Note: the PDK is modified. The flow below ran on IHP SG13G2 with a modified .lib file, in which the cells' delays, pin capacitances and power were randomly rescaled. The results are therefore not those of the original IHP SG13G2. The other PDK files (.lef, .gds, wire RC) are unchanged.

`src/rtl/mode_scheduler.sv`:
```
// mode_scheduler: top-level mode controller for the digital clock board.
// Time-shares the four 7-segment digits and the three setting buttons among
// the wall clock (mode 0), stopwatch (mode 1) and countdown timer (mode 2).
// Timer expiry pre-empts the display with a blinking alarm.
//
// Ports:
//   clk, reset (async, active-low)
//   mode_btn_n, set_sec_n, set_min_n, start_n : raw active-low buttons
//   timer_done                                : one-cycle expiry pulse
//   clk_seg, sw_seg, tmr_seg                  : requester digit buses {d3,d2,d1,d0}
//   mode, mode_en                             : current mode, one-hot enable
//   sec_btn_n, min_btn_n, start_btn_n         : debounced levels routed per mode
//   alarm_active                              : high while alarming
//   seg                                       : display bus
module mode_scheduler #(
  parameter int          DEBOUNCE_CYCLES = 500000,
  parameter int          BLINK_HALF      = 25000000,
  parameter int          ALARM_TOGGLES   = 20,
  parameter logic [6:0]  BLANK_SEG       = 7'b1111111
) (
  input  logic        clk,
  input  logic        reset,
  input  logic        mode_btn_n,
  input  logic        set_sec_n,
  input  logic        set_min_n,
  input  logic        start_n,
  input  logic        timer_done,
  input  logic [27:0] clk_seg,
  input  logic [27:0] sw_seg,
  input  logic [27:0] tmr_seg,
  output logic [1:0]  mode,
  output logic [2:0]  mode_en,
  output logic [2:0]  sec_btn_n,
  output logic [2:0]  min_btn_n,
  output logic [2:0]  start_btn_n,
  output logic        alarm_active,
  output logic [27:0] seg
);

  localparam int DB_W = $clog2(DEBOUNCE_CYCLES + 1);
  localparam int BL_W = $clog2(BLINK_HALF + 1);
  localparam int TG_W = $clog2(ALARM_TOGGLES + 1);

  localparam logic [1:0] ST_NORMAL = 2'd0;
  localparam logic [1:0] ST_GAP    = 2'd1;
  localparam logic [1:0] ST_ALARM  = 2'd2;

  // Button index: 0 mode, 1 seconds, 2 minutes, 3 start.
  logic [3:0] raw_n;
  logic [3:0] deb_lvl;
  logic [3:0] press;

  assign raw_n = {start_n, set_min_n, set_sec_n, mode_btn_n};

  genvar gi;
  generate
    for (gi = 0; gi < 4; gi++) begin : g_btn
      logic            s1_q, s2_q, lvl_q, lvl_d, prs_q;
      logic [DB_W-1:0] cnt_q, cnt_d;

      // Count consecutive cycles the synchronized level disagrees with the
      // accepted level; accept it on the last one. Any agreement restarts.
      always_comb begin
        lvl_d = lvl_q;
        cnt_d = '0;
        if (s2_q != lvl_q) begin
          if (cnt_q == DB_W'(DEBOUNCE_CYCLES - 1)) begin
            lvl_d = s2_q;
          end else begin
            cnt_d = cnt_q + 1'b1;
          end
        end
      end

      always_ff @(posedge clk or negedge reset) begin
        if (!reset) begin
          s1_q  <= 1'b1;
          s2_q  <= 1'b1;
          lvl_q <= 1'b1;
          prs_q <= 1'b0;
          cnt_q <= '0;
        end else begin
          s1_q  <= raw_n[gi];
          s2_q  <= s1_q;
          lvl_q <= lvl_d;
          cnt_q <= cnt_d;
          prs_q <= lvl_q & ~lvl_d;
        end
      end

      assign deb_lvl[gi] = lvl_q;
      assign press[gi]   = prs_q;
    end
  endgenerate

  logic [1:0]      state_q, state_d;
  logic [1:0]      mode_q, mode_d;
  logic            phase_q, phase_d;      // 1 = digits visible
  logic [BL_W-1:0] blink_q, blink_d;
  logic [TG_W-1:0] tog_q, tog_d;
  logic [2:0]      mode_en_q, mode_en_d;
  logic            alarm_q, alarm_d;
  logic [2:0]      supp_q, supp_d;        // sec/min/start presses swallowed by the alarm

  always_comb begin
    state_d = state_q;
    mode_d  = mode_q;
    phase_d = phase_q;
    blink_d = blink_q;
    tog_d   = tog_q;

    if (timer_done) begin
      // Expiry beats everything, including a same-cycle mode press.
      state_d = ST_ALARM;
      mode_d  = 2'd2;
      phase_d = 1'b1;
      blink_d = '0;
      tog_d   = '0;
    end else begin
      case (state_q)
        ST_NORMAL: begin
          if (press[0]) state_d = ST_GAP;
        end
        ST_GAP: begin
          state_d = ST_NORMAL;
          mode_d  = (mode_q == 2'd2) ? 2'd0 : mode_q + 2'd1;
        end
        ST_ALARM: begin
          if (|press) begin
            state_d = ST_NORMAL;
          end else if (blink_q == BL_W'(BLINK_HALF - 1)) begin
            blink_d = '0;
            phase_d = ~phase_q;
            if (tog_q != TG_W'(ALARM_TOGGLES)) tog_d = tog_q + 1'b1;
            if (tog_q == TG_W'(ALARM_TOGGLES - 1)) state_d = ST_NORMAL;
          end else begin
            blink_d = blink_q + 1'b1;
          end
        end
        default: begin
          state_d = ST_NORMAL;
          mode_d  = 2'd0;
        end
      endcase
    end

    if (state_d != ST_ALARM) begin
      phase_d = 1'b1;
      blink_d = '0;
      tog_d   = '0;
    end

    case (state_d)
      ST_ALARM: mode_en_d = 3'b100;
      ST_GAP:   mode_en_d = 3'b000;
      default:  mode_en_d = 3'b001 << mode_d;
    endcase
    alarm_d = (state_d == ST_ALARM);

    // A press that dismisses the alarm must not leak to the timer once we
    // are back in NORMAL; hold it off until the button is released.
    for (int i = 0; i < 3; i++) begin
      supp_d[i] = supp_q[i];
      if (!timer_done && state_q == ST_ALARM && press[i+1]) begin
        supp_d[i] = 1'b1;
      end else if (deb_lvl[i+1]) begin
        supp_d[i] = 1'b0;
      end
    end
  end

  always_ff @(posedge clk or negedge reset) begin
    if (!reset) begin
      state_q   <= ST_NORMAL;
      mode_q    <= 2'd0;
      phase_q   <= 1'b1;
      blink_q   <= '0;
      tog_q     <= '0;
      mode_en_q <= 3'b001;
      alarm_q   <= 1'b0;
      supp_q    <= 3'b000;
    end else begin
      state_q   <= state_d;
      mode_q    <= mode_d;
      phase_q   <= phase_d;
      blink_q   <= blink_d;
      tog_q     <= tog_d;
      mode_en_q <= mode_en_d;
      alarm_q   <= alarm_d;
      supp_q    <= supp_d;
    end
  end

  // Routing uses only registered selects, so outputs settle right after the edge.
  always_comb begin
    sec_btn_n   = 3'b111;
    min_btn_n   = 3'b111;
    start_btn_n = 3'b111;
    if (state_q == ST_NORMAL) begin
      for (int i = 0; i < 3; i++) begin
        if (mode_q == 2'(i)) begin
          sec_btn_n[i]   = deb_lvl[1] | supp_q[0];
          min_btn_n[i]   = deb_lvl[2] | supp_q[1];
          start_btn_n[i] = deb_lvl[3] | supp_q[2];
        end
      end
    end
  end

  // Segment data passes straight through so digits are not delayed a cycle;
  // only the selection is registered.
  always_comb begin
    seg = {4{BLANK_SEG}};
    case (state_q)
      ST_NORMAL: begin
        case (mode_q)
          2'd0:    seg = clk_seg;
          2'd1:    seg = sw_seg;
          default: seg = tmr_seg;
        endcase
      end
      ST_ALARM: begin
        if (phase_q) seg = tmr_seg;
      end
      default: seg = {4{BLANK_SEG}};
    endcase
  end

  assign mode         = mode_q;
  assign mode_en      = mode_en_q;
  assign alarm_active = alarm_q;

endmodule

```
`config.mk`:
```
export PLATFORM = ihp-sg13g2
export DESIGN_NAME = mode_scheduler
export DESIGN_NICKNAME = d
export VERILOG_FILES = /design/src/rtl/mode_scheduler.sv
export SDC_FILE = /design/constraint.sdc
export NUM_CORES = 1
export LEC_CHECK = 0
export ABC_AREA = 1
export BUFFER_PORTS_ARGS = -buffer_cell sg13g2_buf_2
export CAP_MARGIN = 20
export CORE_MARGIN = 18
export CORE_UTILIZATION = 45
export CTS_CLUSTER_SIZE = 6
export DETAILED_ROUTE_END_ITERATION = 12
export GPL_ROUTABILITY_DRIVEN = 1
export LIB_FILES = /design/modified/sg13g2_stdcell_typ_1p20V_25C.lib
export PLACE_DENSITY_LB_ADDON = 0.25
export SLEW_MARGIN = 20
export SYNTH_ARGS = -nofsm -noshare
export SYNTH_HDL_FRONTEND = slang
export SYNTH_SLANG_ARGS = --single-unit
```
`constraint.sdc`:
```
create_clock -name clk -period 1.98 [get_ports clk]
set_clock_uncertainty 0.2 [all_clocks]
set_input_delay 0.396 -clock clk [delete_from_list [all_inputs] [get_ports clk]]
set_output_delay 0.396 -clock clk [all_outputs]
set_load 0.02 [all_outputs]
```
`ihp-sg13g2_excerpts/config.mk`:
```
# From ihp-sg13g2/config.mk (excerpt)
# A value set with ?= is a default, which the design's own settings replace.
export DONT_USE_CELLS += \
sg13g2_lgcp_1 \
sg13g2_sighold \
sg13g2_slgcp_1 \
sg13g2_dfrbp_2
export IO_PLACER_V ?= Metal2
export IO_PLACER_H ?= Metal3
export CORE_MARGIN ?= 17.5
export PLACE_DENSITY ?= 0.65
export MIN_ROUTING_LAYER    ?= Metal2
export MAX_ROUTING_LAYER    ?= Metal5
```
`ihp-sg13g2_excerpts/tech.lef`:
```
# From ihp-sg13g2/lef/sg13g2_tech.lef (excerpt)
LAYER Metal1
  TYPE ROUTING ;
  DIRECTION HORIZONTAL ;
  PITCH 0.42 ;
  WIDTH 0.16 ;
END Metal1
LAYER Metal2
  TYPE ROUTING ;
  DIRECTION VERTICAL ;
  PITCH 0.48 ;
  WIDTH 0.20 ;
END Metal2
LAYER Metal3
  TYPE ROUTING ;
  DIRECTION HORIZONTAL ;
  PITCH 0.42 ;
  WIDTH 0.20 ;
END Metal3
LAYER Metal4
  TYPE ROUTING ;
  DIRECTION VERTICAL ;
  PITCH 0.48 ;
  WIDTH 0.20 ;
END Metal4
LAYER Metal5
  TYPE ROUTING ;
  DIRECTION HORIZONTAL ;
  PITCH 0.42 ;
  WIDTH 0.20 ;
END Metal5
# From ihp-sg13g2/lef/sg13g2_stdcell.lef (excerpt)
SITE CoreSite
  CLASS CORE ;
  SIZE 0.48 BY 3.78 ;
END CoreSite
```
`ihp-sg13g2_excerpts/setRC.tcl`:
```
# From ihp-sg13g2/setRC.tcl (excerpt)
# kohm/um and pF/um, for estimates until the routed wires are extracted.
set_layer_rc -layer Metal2 -resistance 2.53519E-03 -capacitance 1.69121E-04
set_layer_rc -layer Metal3 -resistance 1.54329E-03 -capacitance 1.82832E-04
set_layer_rc -layer Metal4 -resistance 6.31424E-04 -capacitance 1.66454E-04
set_layer_rc -layer Metal5 -resistance 6.84051E-04 -capacitance 8.57431E-05
set_wire_rc -signal -resistance 2.07259E-03 -capacitance 1.73072E-04
set_wire_rc -clock -resistance 2.48603E-03 -capacitance 1.44812E-04
```
`ihp-sg13g2_excerpts/modified/cells.lib`:
```
/* modified .lib: these are not the original PDK's values */
/* An excerpt, not the whole library; the values are the modified ones that the flow read. It holds,
   for a selection of cell families, the type with the most instances after synthesis of run 1. It
   also covers part of the worst setup path after synthesis of run 1. Some of that path's arcs have
   their delay table, with only the index points near the path's slews and loads. The other tables
   are samples, cut to their first index points. Everything else is left out. */
/* /design/modified/sg13g2_stdcell_typ_1p20V_25C.lib (modified) */
library (sg13g2_stdcell_typ_1p20V_25C) {
  delay_model : table_lookup;
  capacitive_load_unit (1,pf);
  leakage_power_unit : "1pW";
  time_unit : "1ns";
  voltage_unit : "1V";
  nom_voltage : 1.2;
  power_lut_template (POWER_7x7ds1) {
    variable_1 : input_transition_time;
    variable_2 : total_output_net_capacitance;
  }
  lu_table_template (TIMING_DELAY_7x7ds1) {
    variable_1 : input_net_transition;
    variable_2 : total_output_net_capacitance;
  }
  power_lut_template (passive_POWER_7x1ds1) {
    variable_1 : input_transition_time;
  }
  cell (sg13g2_a21oi_1) {
    area : 9.072;
    cell_leakage_power : 125.925;
    pin (Y) {
      direction : "output";
      function : "!((A1*A2)+B1)";
      max_capacitance : 0.3;
      timing () {
        related_pin : "A1";
        timing_sense : negative_unate;
        timing_type : combinational;
        cell_rise (TIMING_DELAY_7x7ds1) {
          index_1 ("0.0186, 0.0966, 0.174");
          index_2 ("0.001, 0.0234");
          values ( \
            "0.0473793, 0.18049", \
            "0.0733743, 0.213274", \
            "0.087604, 0.240837" \
          );
        }
      }
    }
    pin (A1) {
      direction : "input";
      capacitance : 0.00295364;
      rise_capacitance : 0.0029262;
      fall_capacitance : 0.00298108;
    }
    pin (A2) {
      direction : "input";
      capacitance : 0.0029885;
      rise_capacitance : 0.0030339;
      fall_capacitance : 0.0029431;
    }
    pin (B1) {
      direction : "input";
      capacitance : 0.00282072;
      rise_capacitance : 0.00288982;
      fall_capacitance : 0.00275163;
    }
  }
  cell (sg13g2_and3_1) {
    area : 12.7008;
    cell_leakage_power : 186.261;
    pin (X) {
      direction : "output";
      function : "(A*B*C)";
      max_capacitance : 0.3;
      timing () {
        related_pin : "A";
        timing_sense : positive_unate;
        timing_type : combinational;
        cell_rise (TIMING_DELAY_7x7ds1) {
          index_1 ("0.0186, 0.0966");
          index_2 ("0.001, 0.0234");
          values ( \
            "0.0943954, 0.173783", \
            "0.127785, 0.207709" \
          );
        }
      }
    }
    pin (A) {
      direction : "input";
      capacitance : 0.00284001;
      rise_capacitance : 0.00283203;
      fall_capacitance : 0.00284797;
    }
    pin (B) {
      direction : "input";
      capacitance : 0.00281614;
      rise_capacitance : 0.00286331;
      fall_capacitance : 0.00276896;
    }
    pin (C) {
      direction : "input";
      capacitance : 0.00282518;
      rise_capacitance : 0.0028858;
      fall_capacitance : 0.00276455;
    }
  }
  cell (sg13g2_buf_1) {
    area : 7.2576;
    cell_leakage_power : 189.745;
    pin (X) {
      direction : "output";
      function : "A";
      max_capacitance : 0.3;
      timing () {
        related_pin : "A";
        timing_sense : positive_unate;
        timing_type : combinational;
        cell_rise (TIMING_DELAY_7x7ds1) {
          index_1 ("0.0186, 0.0966, 0.174");
          index_2 ("0.001, 0.0234, 0.039");
          values ( \
            "0.0328026, 0.0761079, 0.104868", \
            "0.054763, 0.0984905, 0.127298", \
            "0.0685001, 0.112714, 0.141466" \
          );
        }
      }
    }
    pin (A) {
      direction : "input";
      capacitance : 0.00276134;
      rise_capacitance : 0.00279713;
      fall_capacitance : 0.00272554;
    }
  }
  cell (sg13g2_dfrbpq_1) {
    area : 48.9888;
    cell_leakage_power : 719.828;
    pin (Q) {
      direction : "output";
      function : "IQ";
      max_capacitance : 0.3;
      timing () {
        related_pin : "CLK";
        timing_sense : non_unate;
        timing_type : rising_edge;
        cell_rise (TIMING_DELAY_7x7ds1) {
          index_1 ("0.0186, 0.0966");
          index_2 ("0.001, 0.0234");
          values ( \
            "0.101603, 0.144011", \
            "0.126024, 0.168806" \
          );
        }
      }
    }
    pin (CLK) {
      direction : "input";
      capacitance : 0.00376676;
      rise_capacitance : 0.00403832;
      fall_capacitance : 0.00344995;
      internal_power () {
        rise_power (passive_POWER_7x1ds1) {
          index_1 ("0.0186, 0.0966");
          values ( \
            "0.0192214, 0.0185493" \
          );
        }
      }
    }
    pin (D) {
      direction : "input";
      capacitance : 0.00193068;
      rise_capacitance : 0.00191696;
      fall_capacitance : 0.00194442;
    }
    pin (RESET_B) {
      direction : "input";
      capacitance : 0.00691786;
      rise_capacitance : 0.00693136;
      fall_capacitance : 0.0069066;
    }
    ff (IQ,IQN) {
      clear : "RESET_B'";
      clocked_on : "CLK";
      next_state : "D";
    }
  }
  cell (sg13g2_inv_1) {
    area : 5.4432;
    cell_leakage_power : 145.537;
    pin (Y) {
      direction : "output";
      function : "!(A)";
      max_capacitance : 0.3;
      timing () {
        related_pin : "A";
        timing_sense : negative_unate;
        timing_type : combinational;
        cell_rise (TIMING_DELAY_7x7ds1) {
          index_1 ("0.0186, 0.0966, 0.174, 0.3294");
          index_2 ("0.001, 0.0234");
          values ( \
            "0.0152179, 0.0628237", \
            "0.0294767, 0.0942605", \
            "0.0365999, 0.119162", \
            "0.045473, 0.157684" \
          );
        }
      }
      internal_power () {
        related_pin : "A";
        rise_power (POWER_7x7ds1) {
          index_1 ("0.0186, 0.0966, 0.174");
          index_2 ("0.001, 0.0234, 0.039");
          values ( \
            "0.00241421, 0.00310452, 0.00309503", \
            "0.00241349, 0.00272025, 0.00284214", \
            "0.00270523, 0.00263169, 0.00270532" \
          );
        }
      }
    }
    pin (A) {
      direction : "input";
      capacitance : 0.00395708;
      rise_capacitance : 0.0040285;
      fall_capacitance : 0.00388568;
    }
  }
  cell (sg13g2_inv_2) {
    area : 7.2576;
    pin (Y) {
      direction : "output";
      function : "!(A)";
      max_capacitance : 0.6;
      timing () {
        related_pin : "A";
        timing_sense : negative_unate;
        timing_type : combinational;
        cell_rise (TIMING_DELAY_7x7ds1) {
          index_1 ("0.0966, 0.174, 0.3294, 0.6408");
          index_2 ("0.001, 0.0468");
          values ( \
            "0.024911, 0.0937698", \
            "0.0305816, 0.118478", \
            "0.037351, 0.156944", \
            "0.0449648, 0.212423" \
          );
        }
      }
    }
    pin (A) {
      direction : "input";
      capacitance : 0.00783133;
      rise_capacitance : 0.00797143;
      fall_capacitance : 0.00769122;
    }
  }
  cell (sg13g2_nand2_1) {
    area : 7.2576;
    cell_leakage_power : 112.119;
    pin (Y) {
      direction : "output";
      function : "!(A*B)";
      max_capacitance : 0.3;
      internal_power () {
        related_pin : "B";
        rise_power (POWER_7x7ds1) {
          index_1 ("0.0186, 0.0966, 0.174");
          index_2 ("0.001, 0.0234, 0.039");
          values ( \
            "0.00295395, 0.00317737, 0.00314", \
            "0.00272294, 0.00297123, 0.0029791", \
            "0.00289911, 0.00287784, 0.00293404" \
          );
        }
      }
    }
    pin (A) {
      direction : "input";
      capacitance : 0.00334768;
      rise_capacitance : 0.00339606;
      fall_capacitance : 0.0032993;
    }
    pin (B) {
      direction : "input";
      capacitance : 0.00345462;
      rise_capacitance : 0.00359139;
      fall_capacitance : 0.00331783;
    }
  }
  cell (sg13g2_nand2b_2) {
    area : 14.5152;
    pin (Y) {
      direction : "output";
      function : "!(!A_N*B)";
      max_capacitance : 0.6;
      timing () {
        related_pin : "B";
        timing_sense : negative_unate;
        timing_type : combinational;
        cell_rise (TIMING_DELAY_7x7ds1) {
          index_1 ("0.0966, 0.174");
          index_2 ("0.001, 0.0468");
          values ( \
            "0.0359597, 0.120186", \
            "0.0442935, 0.151407" \
          );
        }
      }
    }
    pin (A_N) {
      direction : "input";
      capacitance : 0.00255163;
      rise_capacitance : 0.00258922;
      fall_capacitance : 0.00251404;
    }
    pin (B) {
      direction : "input";
      capacitance : 0.00651417;
      rise_capacitance : 0.00662172;
      fall_capacitance : 0.00640661;
    }
  }
  cell (sg13g2_nand3_1) {
    area : 9.072;
    pin (Y) {
      direction : "output";
      function : "!(A*B*C)";
      max_capacitance : 0.3;
      timing () {
        related_pin : "B";
        timing_sense : negative_unate;
        timing_type : combinational;
        cell_fall (TIMING_DELAY_7x7ds1) {
          index_1 ("0.0186, 0.0966");
          index_2 ("0.001, 0.0234");
          values ( \
            "0.0495828, 0.175438", \
            "0.0737498, 0.20745" \
          );
        }
      }
    }
    pin (A) {
      direction : "input";
      capacitance : 0.00334053;
      rise_capacitance : 0.00338226;
      fall_capacitance : 0.00329881;
    }
    pin (B) {
      direction : "input";
      capacitance : 0.00349101;
      rise_capacitance : 0.0036133;
      fall_capacitance : 0.00336872;
    }
    pin (C) {
      direction : "input";
      capacitance : 0.00345584;
      rise_capacitance : 0.00359629;
      fall_capacitance : 0.00331538;
    }
  }
  cell (sg13g2_nand4_1) {
    area : 10.8864;
    pin (Y) {
      direction : "output";
      function : "!(A*B*C*D)";
      max_capacitance : 0.3;
      timing () {
        related_pin : "A";
        timing_sense : negative_unate;
        timing_type : combinational;
        cell_fall (TIMING_DELAY_7x7ds1) {
          index_1 ("0.0186, 0.0966, 0.174");
          index_2 ("0.001, 0.0234");
          values ( \
            "0.0531422, 0.219675", \
            "0.0774539, 0.250636", \
            "0.0945838, 0.281553" \
          );
        }
      }
    }
    pin (A) {
      direction : "input";
      capacitance : 0.00333039;
      rise_capacitance : 0.00336687;
      fall_capacitance : 0.00329391;
    }
    pin (B) {
      direction : "input";
      capacitance : 0.00349199;
      rise_capacitance : 0.0036041;
      fall_capacitance : 0.00337988;
    }
    pin (C) {
      direction : "input";
      capacitance : 0.00351372;
      rise_capacitance : 0.00364057;
      fall_capacitance : 0.00338688;
    }
    pin (D) {
      direction : "input";
      capacitance : 0.00347923;
      rise_capacitance : 0.00362067;
      fall_capacitance : 0.00333781;
    }
  }
  cell (sg13g2_nor2_1) {
    area : 7.2576;
    cell_leakage_power : 110.288;
    pin (Y) {
      direction : "output";
      function : "!(A+B)";
      max_capacitance : 0.3;
      timing () {
        related_pin : "A";
        timing_sense : negative_unate;
        timing_type : combinational;
        cell_rise (TIMING_DELAY_7x7ds1) {
          index_1 ("0.0186, 0.0966, 0.174");
          index_2 ("0.001, 0.0234");
          values ( \
            "0.0474011, 0.195396", \
            "0.07414, 0.230565", \
            "0.0886688, 0.261251" \
          );
        }
      }
    }
    pin (A) {
      direction : "input";
      capacitance : 0.00440899;
      rise_capacitance : 0.00436766;
      fall_capacitance : 0.00445031;
    }
    pin (B) {
      direction : "input";
      capacitance : 0.00423264;
      rise_capacitance : 0.00433952;
      fall_capacitance : 0.00412574;
    }
  }
  cell (sg13g2_o21ai_1) {
    area : 9.072;
    cell_leakage_power : 278.608;
    pin (Y) {
      direction : "output";
      function : "!((A1+A2)*B1)";
      max_capacitance : 0.3;
      timing () {
        related_pin : "A1";
        timing_sense : negative_unate;
        timing_type : combinational;
        cell_rise (TIMING_DELAY_7x7ds1) {
          index_1 ("0.0186, 0.0966");
          index_2 ("0.001, 0.0234, 0.039");
          values ( \
            "0.0568153, 0.190083, 0.281336", \
            "0.0810461, 0.217627, 0.309121" \
          );
        }
      }
    }
    pin (A1) {
      direction : "input";
      capacitance : 0.00401214;
      rise_capacitance : 0.00412237;
      fall_capacitance : 0.00390191;
    }
    pin (A2) {
      direction : "input";
      capacitance : 0.00397531;
      rise_capacitance : 0.00419777;
      fall_capacitance : 0.00375286;
    }
    pin (B1) {
      direction : "input";
      capacitance : 0.00381946;
      rise_capacitance : 0.00392655;
      fall_capacitance : 0.00371237;
    }
  }
  cell (sg13g2_or2_1) {
    area : 9.072;
    cell_leakage_power : 135.576;
    pin (X) {
      direction : "output";
      function : "(A+B)";
      max_capacitance : 0.3;
      timing () {
        related_pin : "A";
        timing_sense : positive_unate;
        timing_type : combinational;
        cell_rise (TIMING_DELAY_7x7ds1) {
          index_1 ("0.0186, 0.0966");
          index_2 ("0.001, 0.0234, 0.039");
          values ( \
            "0.042275, 0.0917557, 0.124331", \
            "0.0701478, 0.120021, 0.152636" \
          );
        }
      }
    }
    pin (A) {
      direction : "input";
      capacitance : 0.00323406;
      rise_capacitance : 0.00322168;
      fall_capacitance : 0.00324643;
    }
    pin (B) {
      direction : "input";
      capacitance : 0.00300923;
      rise_capacitance : 0.00307714;
      fall_capacitance : 0.0029413;
    }
  }
  cell (sg13g2_xnor2_1) {
    area : 14.5152;
    cell_leakage_power : 259.04;
    pin (Y) {
      direction : "output";
      function : "!(A^B)";
      max_capacitance : 0.3;
      timing () {
        related_pin : "A";
        timing_sense : non_unate;
        timing_type : combinational;
        cell_rise (TIMING_DELAY_7x7ds1) {
          index_1 ("0.0186, 0.0966, 0.174");
          index_2 ("0.001, 0.0234");
          values ( \
            "0.055484, 0.190143", \
            "0.0835766, 0.222955", \
            "0.101028, 0.251294" \
          );
        }
      }
    }
    pin (A) {
      direction : "input";
      capacitance : 0.00545314;
      rise_capacitance : 0.00548533;
      fall_capacitance : 0.00542094;
    }
    pin (B) {
      direction : "input";
      capacitance : 0.00493566;
      rise_capacitance : 0.00495632;
      fall_capacitance : 0.004915;
    }
  }
}
```
(results with the modified .lib)
# Use of the excerpt's cells after synthesis of run 1
# synth_cell_usage
cell_type	count	area_um2
inv_1	230	1251.9
nand2_1	198	1437.0
dfrbpq_1	133	6515.5
nand3_1	81	734.8
nand4_1	67	729.4
o21ai_1	55	499.0
a21oi_1	42	381.0
nor2_1	36	261.3
buf_1	18	130.6
and3_1	6	76.2
or2_1	6	54.4
xnor2_1	5	72.6
inv_2	2	14.5
nand2b_2	1	14.5
types not in the excerpt (11)	62	627.7
total	942	12800.6

# Slew, load and delay along the worst setup path after synthesis of run 1
# OpenSTA, ideal clock, no wires.
# synth_path_start
path_kind	reg2reg
launch_clock_arrival_ns	0.0000
# synth_path_arcs
cell_type	arc	edge_in_out	input_transition_ns	load_pF	arc_delay_ns	t_out_ns
dfrbpq_1	CLK -> Q	rise -> rise	0.0000	0.0182	0.1284	0.1284
nand3_1	B -> Y	rise -> fall	0.0542	0.0185	0.1618	0.2902
inv_2	A -> Y	fall -> rise	0.1616	0.0077	0.0422	0.3323
nand4_1	A -> Y	rise -> fall	0.0348	0.0181	0.1862	0.5185
inv_1	A -> Y	fall -> rise	0.2130	0.0034	0.0483	0.5668
nand4_1	A -> Y	rise -> fall	0.0406	0.0181	0.1884	0.7552
inv_1	A -> Y	fall -> rise	0.2132	0.0034	0.0484	0.8036
nand4_1	A -> Y	rise -> fall	0.0406	0.0180	0.1878	0.9914
inv_1	A -> Y	fall -> rise	0.2126	0.0034	0.0483	1.0397
nand4_1	A -> Y	rise -> fall	0.0405	0.0144	0.1604	1.2002
inv_2	A -> Y	fall -> rise	0.1778	0.0135	0.0550	1.2552
nand3_1	A -> Y	rise -> fall	0.0452	0.0098	0.1000	1.3552
nand2b_2	B -> Y	fall -> rise	0.0991	0.0034	0.0406	1.3958
nand3_1	A -> Y	rise -> fall	0.0311	0.0039	0.0612	1.4570
inv_1	A -> Y	fall -> rise	0.0672	0.0019	0.0265	1.4835
# synth_path_end
arrival_time_ns	1.4835
t_required_ns	1.7049
setup_slack_ns	0.2214

(results with the modified .lib)
==> results of run 1 <==
==> where the power goes <==
part	switching (mW)	internal (mW)
Clock	1.15	4.00
Combinational	0.150	0.169
Sequential	0.0126	6.37
Total	1.31	10.5
==> flip-flops by register name, indices dropped and copies added (netlist names), 2 cells and up <==
name         cells
mode             2
mode_en          3
g_btn.s1_q       4
g_btn.cnt_q     76
supp_q           3
blink_q         25
g_btn.s2_q       4
tog_q            5
g_btn.lvl_q      4
g_btn.prs_q      4
==> layout by cell type, fill, tap and decap left out <==
cell type        n
inv_1          235
nand2_1        197
buf_2          137
dfrbpq_1       133
nand3_1         81
buf_1           75
nand4_1         67
o21ai_1         55
a21oi_1         42
nor2_1          34
buf_8           33
nand2b_1        24
buf_16          16
nor3_1          13
nor4_1           8
nor2_2           6
nand3b_1         6
and3_1           6
or2_1            6
dlygate4sd3_1    6
xnor2_1          5
nor2b_1          2
inv_2            2
a22oi_1          1
a221oi_1         1
a21o_1           1
nand2_2          1
nand2b_2         1
or4_1            1
xor2_1           1
==> how the worst min path moves through the flow <==
stage                                       start                       to  slack (ps)  depth (start not counted)
after global routing                      start_n  g_btn[3].s1_q$_DFF_PN1_           1                          2
after global placement    g_btn[3].s1_q$_DFF_PN1_  g_btn[3].s2_q$_DFF_PN1_         -80                          0
after CTS                               set_sec_n  g_btn[1].s1_q$_DFF_PN1_           6                          2
after detailed placement  g_btn[3].s1_q$_DFF_PN1_  g_btn[3].s2_q$_DFF_PN1_         -80                          0
final                       supp_q[1]$_DFFE_PN0P_    supp_q[1]$_DFFE_PN0P_           8                          2
after floorplan           g_btn[0].s1_q$_DFF_PN1_  g_btn[0].s2_q$_DFF_PN1_         -80                          0
==> area by class of cell <==
| class | instances | area, um^2 | area share [%] |
|---|---|---|---|
| Sequential cell | 133 | 6520 | 40.5 |
| Timing Repair Buffer | 218 | 1890 | 11.7 |
| Multi-Input combinational cell | 559 | 4900 | 30.4 |
| Inverter | 232 | 1270 | 7.87 |
| Clock buffer | 49 | 1500 | 9.34 |
| Clock inverter | 5 | 27.2 | 0.169 |
==> through the flow <==
step           setup WS (ps)  cells  util, %  area [um^2]
6_report                 165   1196     57.6        16100
5_1_grt                 6.61   1196     57.6        16100
4_1_cts                 80.4   1182     57.2        16000
3_5_place_dp             103   1122     51.4        14400
3_3_place_gp             179   1121     51.3        14300
2_1_floorplan            221    942        -        12800
==> cells by family after synthesis <==
| group | count (synthesis) | synth area share (%) |
|---|---|---|
| buffers and inverters | 250 | 10.9 |
| AO/OA/AOI/OAI | 100 | 7.17 |
| XOR/XNOR | 6 | 0.680 |
| flip-flops | 133 | 50.9 |
| AND/OR/NAND/NOR | 453 | 30.3 |
==> routing by layer <==
metal | share of wire, % | vias up | wire length [um] | track usage (%)
Metal4 | 1.4 | 2 | 349 | 0
Metal2 | 49 | 2914 | 12100 | 18.2
Metal3 | 50 | 92 | 12300 | 13.8
Metal5 | 0.024 | - | 6 | 0
Metal1 | - | 3615 | - | -
==> worst min-delay path, stage by stage, from the launching register on <==
cell and delay (ps):
dfrbpq_1 110, inv_1 30, o21ai_1 40
==> repair_timing <==
| action | 4_1_cts | 5_1_grt |
|---|---|---|
| setup buffers | 0 | 14 |
| hold endpoints to repair | 6 | 0 |
| setup endpoints to repair | 0 | 20 |
| hold buffers | 6 | 0 |
| resized for setup | 0 | 3 |
==> flow_metrics.tcl, run 1 <==
set metrics [dict create \
    required_ps 1950 \
    crit_path_end_kind "register" \
    diodes 0 \
    drt-pass1-iter-count 4 \
    drv_cap 0 \
    path_class "register to register" \
    grt_use_total_pct 7.91 \
    r2r_slack_ps 170 \
    grt_overflow 0 \
    critPathLaunch "g_btn[2].cnt_q[0]$_DFF_PN0_" \
    finalCriticalPeriod_ps 1810 \
    syn_nets 1033 \
    postSynthAreaPerCell_um2 13.6 \
    drcViolationCount 0 \
    clock_latency_ps 250 \
    taps 0 \
    fp-row-count 44 \
    critPathMaxFanout 4 \
    antenna_found_initial 0 \
    drt-initial-drc-count 337 \
    netlist_instances 942 \
    globalplace.congestion 0.569 \
    grt_pass1_wl_mm 39.2 \
    ys_ff_latch 133 \
    grt_max_degree 17 \
    crit_buf_inv 6 \
    hold_viol 0 \
    cts.sinks 133 \
    final.setup.tns_ps 0 \
    vias_per_cell 5.54 \
    synth.yosys.seq_area_share_pct 50.9 \
    synth_common_cells "inv_1 (230), nand2_1 (198), dfrbpq_1 (133), nand3_1 (81), nand4_1 (67)" \
    worst_slew_pin_slew_ps 344 \
    dr_total_vias 6623 \
    slowest_delay_ps 150 \
    fin_crit_sh_pct 91.7 \
    r2r-start "g_btn[2].cnt_q[0]$_DFF_PN0_" \
    cts_buffer_depth 3 \
    synth-warning-count 1 \
    synth_most_common_cell "inv_1" \
    cp_cell_sequence "nand2_1 > inv_1 > nand2_1 > nor2_1 > nand2_1 > inv_1 > nand4_1 > buf_1 > inv_1 > nand4_1 > buf_1 > inv_1 > nand2_1 > nor2_2 > nand3_1 > o21ai_1 > a21oi_1" \
    synth_area_leader_cell "dfrbpq_1" \
    peakVddDrop_mv 11.6 \
    ant_nets 0 \
    worstRegToRegCells 17 \
    max_freq_ghz 0.551 \
    cp.arrival_ps 1780 \
    violations "fanout limit" \
    die-height_um 205 \
    initial_core_util_pct 45.8 \
    synth_area_leaders "dfrbpq_1 (51%), nand2_1 (11%), inv_1 (9.8%)" \
    drt-total-wl_mm 24.7 \
    netlist_area_um2 12800 \
    p_leak_nw 1080 \
    power_mw 11.9 \
    critPathLaunchType "register" \
    synth_ff_type "dfrbpq_1" \
    drv_slew 0 \
    worst_hold_path_type "register to register" \
    nFillCells 1551 \
    rsz0062_at_grt "no" \
    fp.dieW_um 205 \
    cp-endpoint "g_btn[2].cnt_q[15]$_DFF_PN0_" \
    ios 134 \
    htreeDepth 5 \
    drv_fanout 1 \
    cts_tree "done" \
    p_per_area_nw_per_um2 736 \
    clkTransAtPathRegs_ps 20 \
    critical-path-top-delay-family "simple AND/OR/NAND/NOR gates" \
    layout-drive-gt1-share_pct 16.4 \
    synth_top_area_share_pct 50.9 \
    nets 1284 \
    cts_buffers 49 \
    wire_per_inst_um 20.7 \
    area_delta_synth_final_pct 25.8 \
    synth_cell_types 25 \
    critical-path-slowest-cell "nor2_1" \
    cp.depth 17 \
    dieArea_um2 41900 \
    grt_pass1_vias 6521 \
    slew_headroom_pct 86.3 \
    coreArea_um2 27900 \
    fin_hold_ws_ps 7.69 \
    hpwl_mm 19.2 \
    root_buffer "buf_8" \
    r2r-end "g_btn[2].cnt_q[15]$_DFF_PN0_" \
    outcome "complete, but fails checks" \
    finalSetupViolCount 0 \
    portBuffers 133 \
]
Power figures use the tool's default switching activity.
==> inputs of run 2 (changes only) <==
- BUFFER_PORTS_ARGS: -buffer_cell sg13g2_buf_2 -> default
- DONT_BUFFER_PORTS: default -> 1
(results with the modified .lib)
==> run 2 against run 1 <==
  * The run still ends with fanout limit unresolved
  * Largest power group unchanged
  * Sequential power about the same
  * Core utilization is 4.7 points lower
  * Combinational power shrank 55%
  * Final area shrank 8.2%
  * Wire length down 8.4%
  * Sequential share of layout area up 3.6 points
  * Flip-flop and latch count stayed put
==> flow_metrics.tcl, run 2 (same netlist as run 1, synthesis figures left out) <==
set metrics [dict create \
    required_ps 1950 \
    grt_pass1_vias 5971 \
    layout-drive-gt1-share_pct 5.66 \
    finalCriticalPeriod_ps 1830 \
    power_mw 11.7 \
    drv_fanout 1 \
    final_util_pct 52.9 \
    fin_hold_ws_ps 4.00 \
    die-height_um 205 \
    wl_metal2_mm 10.6 \
    drv_slew 0 \
    globalplace.congestion 0.563 \
    r2r_slack_ps 150 \
    dp_cells 970 \
    metal3WireLength_mm 11.5 \
    cts_buffer_depth 3 \
    portBuffers 0 \
    grt_use_total_pct 7.19 \
    crit_path_end_kind "register" \
    multi_input_area_um2 4900 \
    htreeDepth 5 \
    antenna_found_initial 0 \
    top_usage_layer "Metal2" \
    grt_util_metal4_pct 0.0639 \
    ios 134 \
    r2r-start "g_btn[2].cnt_q[0]$_DFF_PN0_" \
    finalSetupViolCount 0 \
    cts_tree "done" \
    nFillCells 1604 \
    hold_viol 0 \
    layout_common_cells "inv_1 (235), nand2_1 (198), dfrbpq_1 (133), nand3_1 (81), nand4_1 (67)" \
    worst_slew_pin_slew_ps 382 \
    taps 0 \
    r2r-end "g_btn[2].cnt_q[15]$_DFF_PN0_" \
    wire_per_inst_um 21.7 \
    p_per_area_nw_per_um2 790 \
    dr_total_vias 6166 \
    initial_core_util_pct 45.8 \
    peakVddDrop_mv 13.3 \
    min_from "g_btn[1].cnt_q[2]$_DFF_PN0_" \
    worstRegToRegCells 16 \
    critPathLaunchType "register" \
    fin_cells 1043 \
    worst_hold_path_type "register to register" \
    violations "fanout limit" \
    largest_register_ffs 76 \
    fp.dieW_um 205 \
    cp.arrival_ps 1800 \
    grt_overflow 0 \
    hpwl_mm 16.7 \
    p_leak_nw 1150 \
    clock_latency_ps 250 \
    detailed_place.area_um2 13000 \
    diodes 0 \
    top_regs "g_btn.cnt_q: 76 flops, blink_q: 25 flops, tog_q: 5 flops" \
    dieArea_um2 41900 \
    regMostFlops "g_btn.cnt_q" \
    area_delta_synth_final_pct 15.5 \
    cts_buffers 49 \
    grt_pass1_wl_mm 35.8 \
    drt-pass1-iter-count 4 \
    wl_metal4_um 553 \
    critPathMaxFanout 4 \
    holdPathStages 2 \
    grt_max_degree 134 \
    fp-row-count 44 \
    fin_area_um2 14800 \
    vias_per_cell 5.91 \
    final_common_cell "inv_1" \
    drt-total-wl_mm 22.7 \
    path_class "register to register" \
    fin_crit_sh_pct 92.6 \
    outcome "complete, but fails checks" \
    grtUsagemetal2_pct 16.5 \
    drt-initial-drc-count 298 \
    drcViolationCount 0 \
    max_freq_ghz 0.546 \
    nets 1131 \
    root_buffer "buf_8" \
    holdPathEnd "g_btn[1].cnt_q[2]$_DFF_PN0_" \
    drv_cap 0 \
    clkTransAtPathRegs_ps 20 \
    regArea_um2 6520 \
    ant_nets 0 \
    coreArea_um2 27900 \
    grtUsagemetal3_pct 12.6 \
    cts.sinks 133 \
    slew_headroom_pct 84.8 \
]
## run 2: changes by cell type in the layout (fill, tap and decap cells not counted), sizes merged
cell | previous run | this run
dlygate4sd3 | 6 | 11
buf | 261 | 103
## run 2: power breakdown
group	switching (mW)	internal, mW
clock	1.15	4.00
combinational	0.0772	0.0681
sequential	0.0122	6.37
total	1.24	10.4
## run 2: per-layer routing
| metal | up-vias | share of wire (%) |
|---|---|---|
| Metal4 | 2 | 2.4 |
| Metal3 | 108 | 51 |
| Metal2 | 2753 | 47 |
| Metal1 | 3303 | - |
| Metal5 | - | 0 |
## run 2: critical path, cell delays in order, from the launching register on
cell and delay (ps):
dfrbpq_1 120, nand2_1 70, inv_1 40, nand2_1 120
nor2_2 120, nand2_1 100, inv_1 60, nand4_1 160
inv_1 80, nand4_1 90, buf_1 70, inv_1 40
nand2_1 100, nor2_2 110, nand3_1 140, o21ai_1 100
a21oi_1 50
## run 2: worst max-delay path by stage
| stage | from | depth (start not counted) | end | slack [ps] |
|---|---|---|---|---|
| 2_1_floorplan | g_btn[0].cnt_q[0]$_DFF_PN0_ | 14 | g_btn[0].cnt_q[17]$_DFF_PN0_ | 220 |
| 3_3_place_gp | g_btn[1].cnt_q[0]$_DFF_PN0_ | 16 | g_btn[1].cnt_q[17]$_DFF_PN0_ | 170 |
| 3_5_place_dp | g_btn[2].cnt_q[0]$_DFF_PN0_ | 15 | g_btn[2].cnt_q[15]$_DFF_PN0_ | 100 |
| 4_1_cts | g_btn[2].cnt_q[0]$_DFF_PN0_ | 15 | g_btn[2].cnt_q[15]$_DFF_PN0_ | 100 |
| 5_1_grt | g_btn[2].cnt_q[0]$_DFF_PN0_ | 16 | g_btn[2].cnt_q[15]$_DFF_PN0_ | -10 |
| 6_report | g_btn[2].cnt_q[0]$_DFF_PN0_ | 16 | g_btn[2].cnt_q[15]$_DFF_PN0_ | 150 |
## run 2: final cells by class
| type | count | share of cell area, % |
|---|---|---|
| clock buffers | 49 | 10.2 |
| repair buffers | 65 | 3.88 |
| multi-input cells | 559 | 33.1 |
| clock inverters | 5 | 0.184 |
| inverters | 232 | 8.57 |
| flip-flops and latches | 133 | 44.1 |
## run 2: what timing repair did
action / CTS / global route
setup buffers: 0 / 8
hold buffers: 11 / 0
endpoints found under the hold margin: 11 / 0
gates resized for setup: 0 / 2
endpoints found under the setup margin: 0 / 9
## run 2: through the flow
stage	TNS [ps]	setup WS [ps]
3_3_place_gp	0	172
5_1_grt	-10.7	-10.7
6_report	0	147
4_1_cts	0	98.3
2_1_floorplan	0	221
3_5_place_dp	0	100
==> inputs of run 3 (changes only) <==
- CORE_ASPECT_RATIO: default -> 1.5
- CTS_BUF_LIST: default -> sg13g2_buf_2 sg13g2_buf_4 sg13g2_buf_8
(results with the modified .lib)
==> run 3 against run 2 <==
  * The flow still finishes with violations (fanout limit)
  * Worst setup slack worse by 8.6 ps
  * Global-route usage hardly changed
  * Combinational power about the same
  * Die area up 0.60%
==> flow_metrics.tcl, run 3 (same netlist as run 1, synthesis figures left out) <==
set metrics [dict create \
    finalSetupViolCount 0 \
    root_buffer "buf_8" \
    critPathLaunchType "register" \
    globalplace.congestion 0.635 \
    max_freq_ghz 0.543 \
    regMostFlops "g_btn.cnt_q" \
    coreArea_um2 28000 \
    p_per_area_nw_per_um2 736 \
    drv_fanout 1 \
    grt_overflow 0 \
    portBuffers 0 \
    grt_pass1_vias 5808 \
    vias_per_cell 5.90 \
    ios 134 \
    cp.arrival_ps 1760 \
    ant_nets 0 \
    layout-drive-gt1-share_pct 6.17 \
    grtUsagemetal3_pct 11.1 \
    rsz0062_at_grt "yes" \
    area_delta_synth_final_pct 12.5 \
    dp_cells 967 \
    diodes 0 \
    finalCriticalPeriod_ps 1840 \
    taps 0 \
    layout_common_cells "inv_1 (234), nand2_1 (198), dfrbpq_1 (132), nand3_1 (81), nand4_1 (67)" \
    dr_total_vias 6129 \
    hpwl_mm 16.5 \
    outcome "complete, but fails checks" \
    grt_util_metal4_pct 0.184 \
    crit_path_end_kind "register" \
    die-height_um 243 \
    critPathMaxFanout 4 \
    fin_cells 1038 \
    cts_tree "done" \
    final_common_cell "inv_1" \
    hold_viol 0 \
    grt_use_total_pct 7.20 \
    clock_latency_ps 200 \
    power_mw 10.6 \
    dieArea_um2 42100 \
    fp.dieW_um 174 \
    drcViolationCount 0 \
    drt-initial-drc-count 365 \
    final_util_pct 51.4 \
    htreeDepth 5 \
    wire_per_inst_um 21.4 \
    path_class "register to register" \
    peakVddDrop_mv 11.2 \
    grt_pass1_wl_mm 35.9 \
    drv_cap 0 \
    p_comb_share_pct 1.4 \
    cts_buffers 49 \
    switching_share_pct 10.5 \
    power_switching_mw 1.11 \
    antenna_found_initial 0 \
    violations "fanout limit" \
    top_usage_layer "Metal2" \
    fin_ws_ps 138 \
    p_leak_nw 1170 \
    p_seq_share_pct 60.3 \
    grt_max_degree 134 \
    r2r_slack_ps 140 \
    p_int_mw 9.48 \
    top_regs "g_btn.cnt_q: 76 flops, blink_q: 25 flops, tog_q: 5 flops" \
    p_clk_share_pct 38.4 \
    slew_headroom_pct 85.2 \
    worst_hold_path_type "register to register" \
    drt-total-wl_mm 22.2 \
    nets 1126 \
    initial_core_util_pct 45.7 \
    fin_area_um2 14400 \
    cts_buffer_depth 3 \
    drv_slew 0 \
    grtUsagemetal2_pct 18.5 \
    drt-pass1-iter-count 5 \
    cts.sinks 133 \
    dp_slack_ps 55.6 \
    fin_crit_sh_pct 93.0 \
    fp-row-count 54 \
    clkTransAtPathRegs_ps 20 \
    detailed_place.area_um2 13000 \
    required_ps 1900 \
    largest_register_ffs 76 \
    worst_slew_pin_slew_ps 372 \
]
[run 3: cell count changes in the layout (fill, tap and decap cells not counted), moves of 2 or more]
cell    previous run  this run
buf_2              1         3
buf_8             33        49
buf_16            16         0
buf_1             53        47
[run 3: final timing paths]
path                                        startpoint                           end  cells after the start
min                              supp_q[0]$_DFFE_PN0P_         supp_q[0]$_DFFE_PN0P_                      2
min reg2reg                      supp_q[0]$_DFFE_PN0P_         supp_q[0]$_DFFE_PN0P_                      2
max                        g_btn[2].cnt_q[0]$_DFF_PN0_  g_btn[2].cnt_q[15]$_DFF_PN0_                     16
min in group asynchronous                        reset   g_btn[2].cnt_q[7]$_DFF_PN0_                      0
max reg2reg                g_btn[2].cnt_q[0]$_DFF_PN0_  g_btn[2].cnt_q[15]$_DFF_PN0_                     16
max in group asynchronous                        reset  g_btn[3].cnt_q[16]$_DFF_PN0_                      0
[run 3: critical path, cell delays in order (launching register included)]
cell and delay [ps]:
dfrbpq_1 120, nand2_1 70, inv_1 40, nand2_1 120
nor2_2 120, nand2_1 100, inv_1 60, nand4_1 160
inv_1 80, nand4_1 90, buf_1 70, inv_1 30
nand2_1 100, nor2_2 110, nand3_1 140, o21ai_1 100
a21oi_1 50
[run 3: repair_timing]
item	in CTS	in global routing
hold buffers	7	3
setup buffers	0	7
resized for setup	0	6
hold endpoints to repair	7	3
setup endpoints to repair	0	11
[run 3: per-layer routing]
layer   up-vias  wire, um
Metal4        3       708
Metal3      136     10100
Metal1     3295         -
Metal2     2695     11400
Metal5        -         8
[run 3: cell type report]
type | instances | area (um^2)
fillers | 1618 | 13600
clock buffers | 49 | 1160
flip-flops and latches | 133 | 6520
inverters | 232 | 1270
multi-input cells | 559 | 4900
clock inverters | 5 | 27.2
repair buffers | 60 | 532
[run 3: through the flow]
| step | TNS, ps | hold WS, ps |
|---|---|---|
| after floorplan | 0 | -80.8 |
| after global placement | 0 | -79.5 |
| after detailed placement | 0 | -79.9 |
| after CTS | 0 | 1.61 |
| after global routing | -97.7 | 20.0 |
| final | 0 | 4.71 |
[run 3: power groups by stage]
stage / Clock (mW) / Combinational [mW] / Sequential, mW
final: 4.07 / 0.143 / 6.38
after global routing: 4.22 / 0.157 / 6.38
after CTS: 4.10 / 0.138 / 6.38
after detailed placement: 0 / 0.122 / 6.42
after global placement: 0 / 0.123 / 6.41
after floorplan: 0 / 0.101 / 6.42
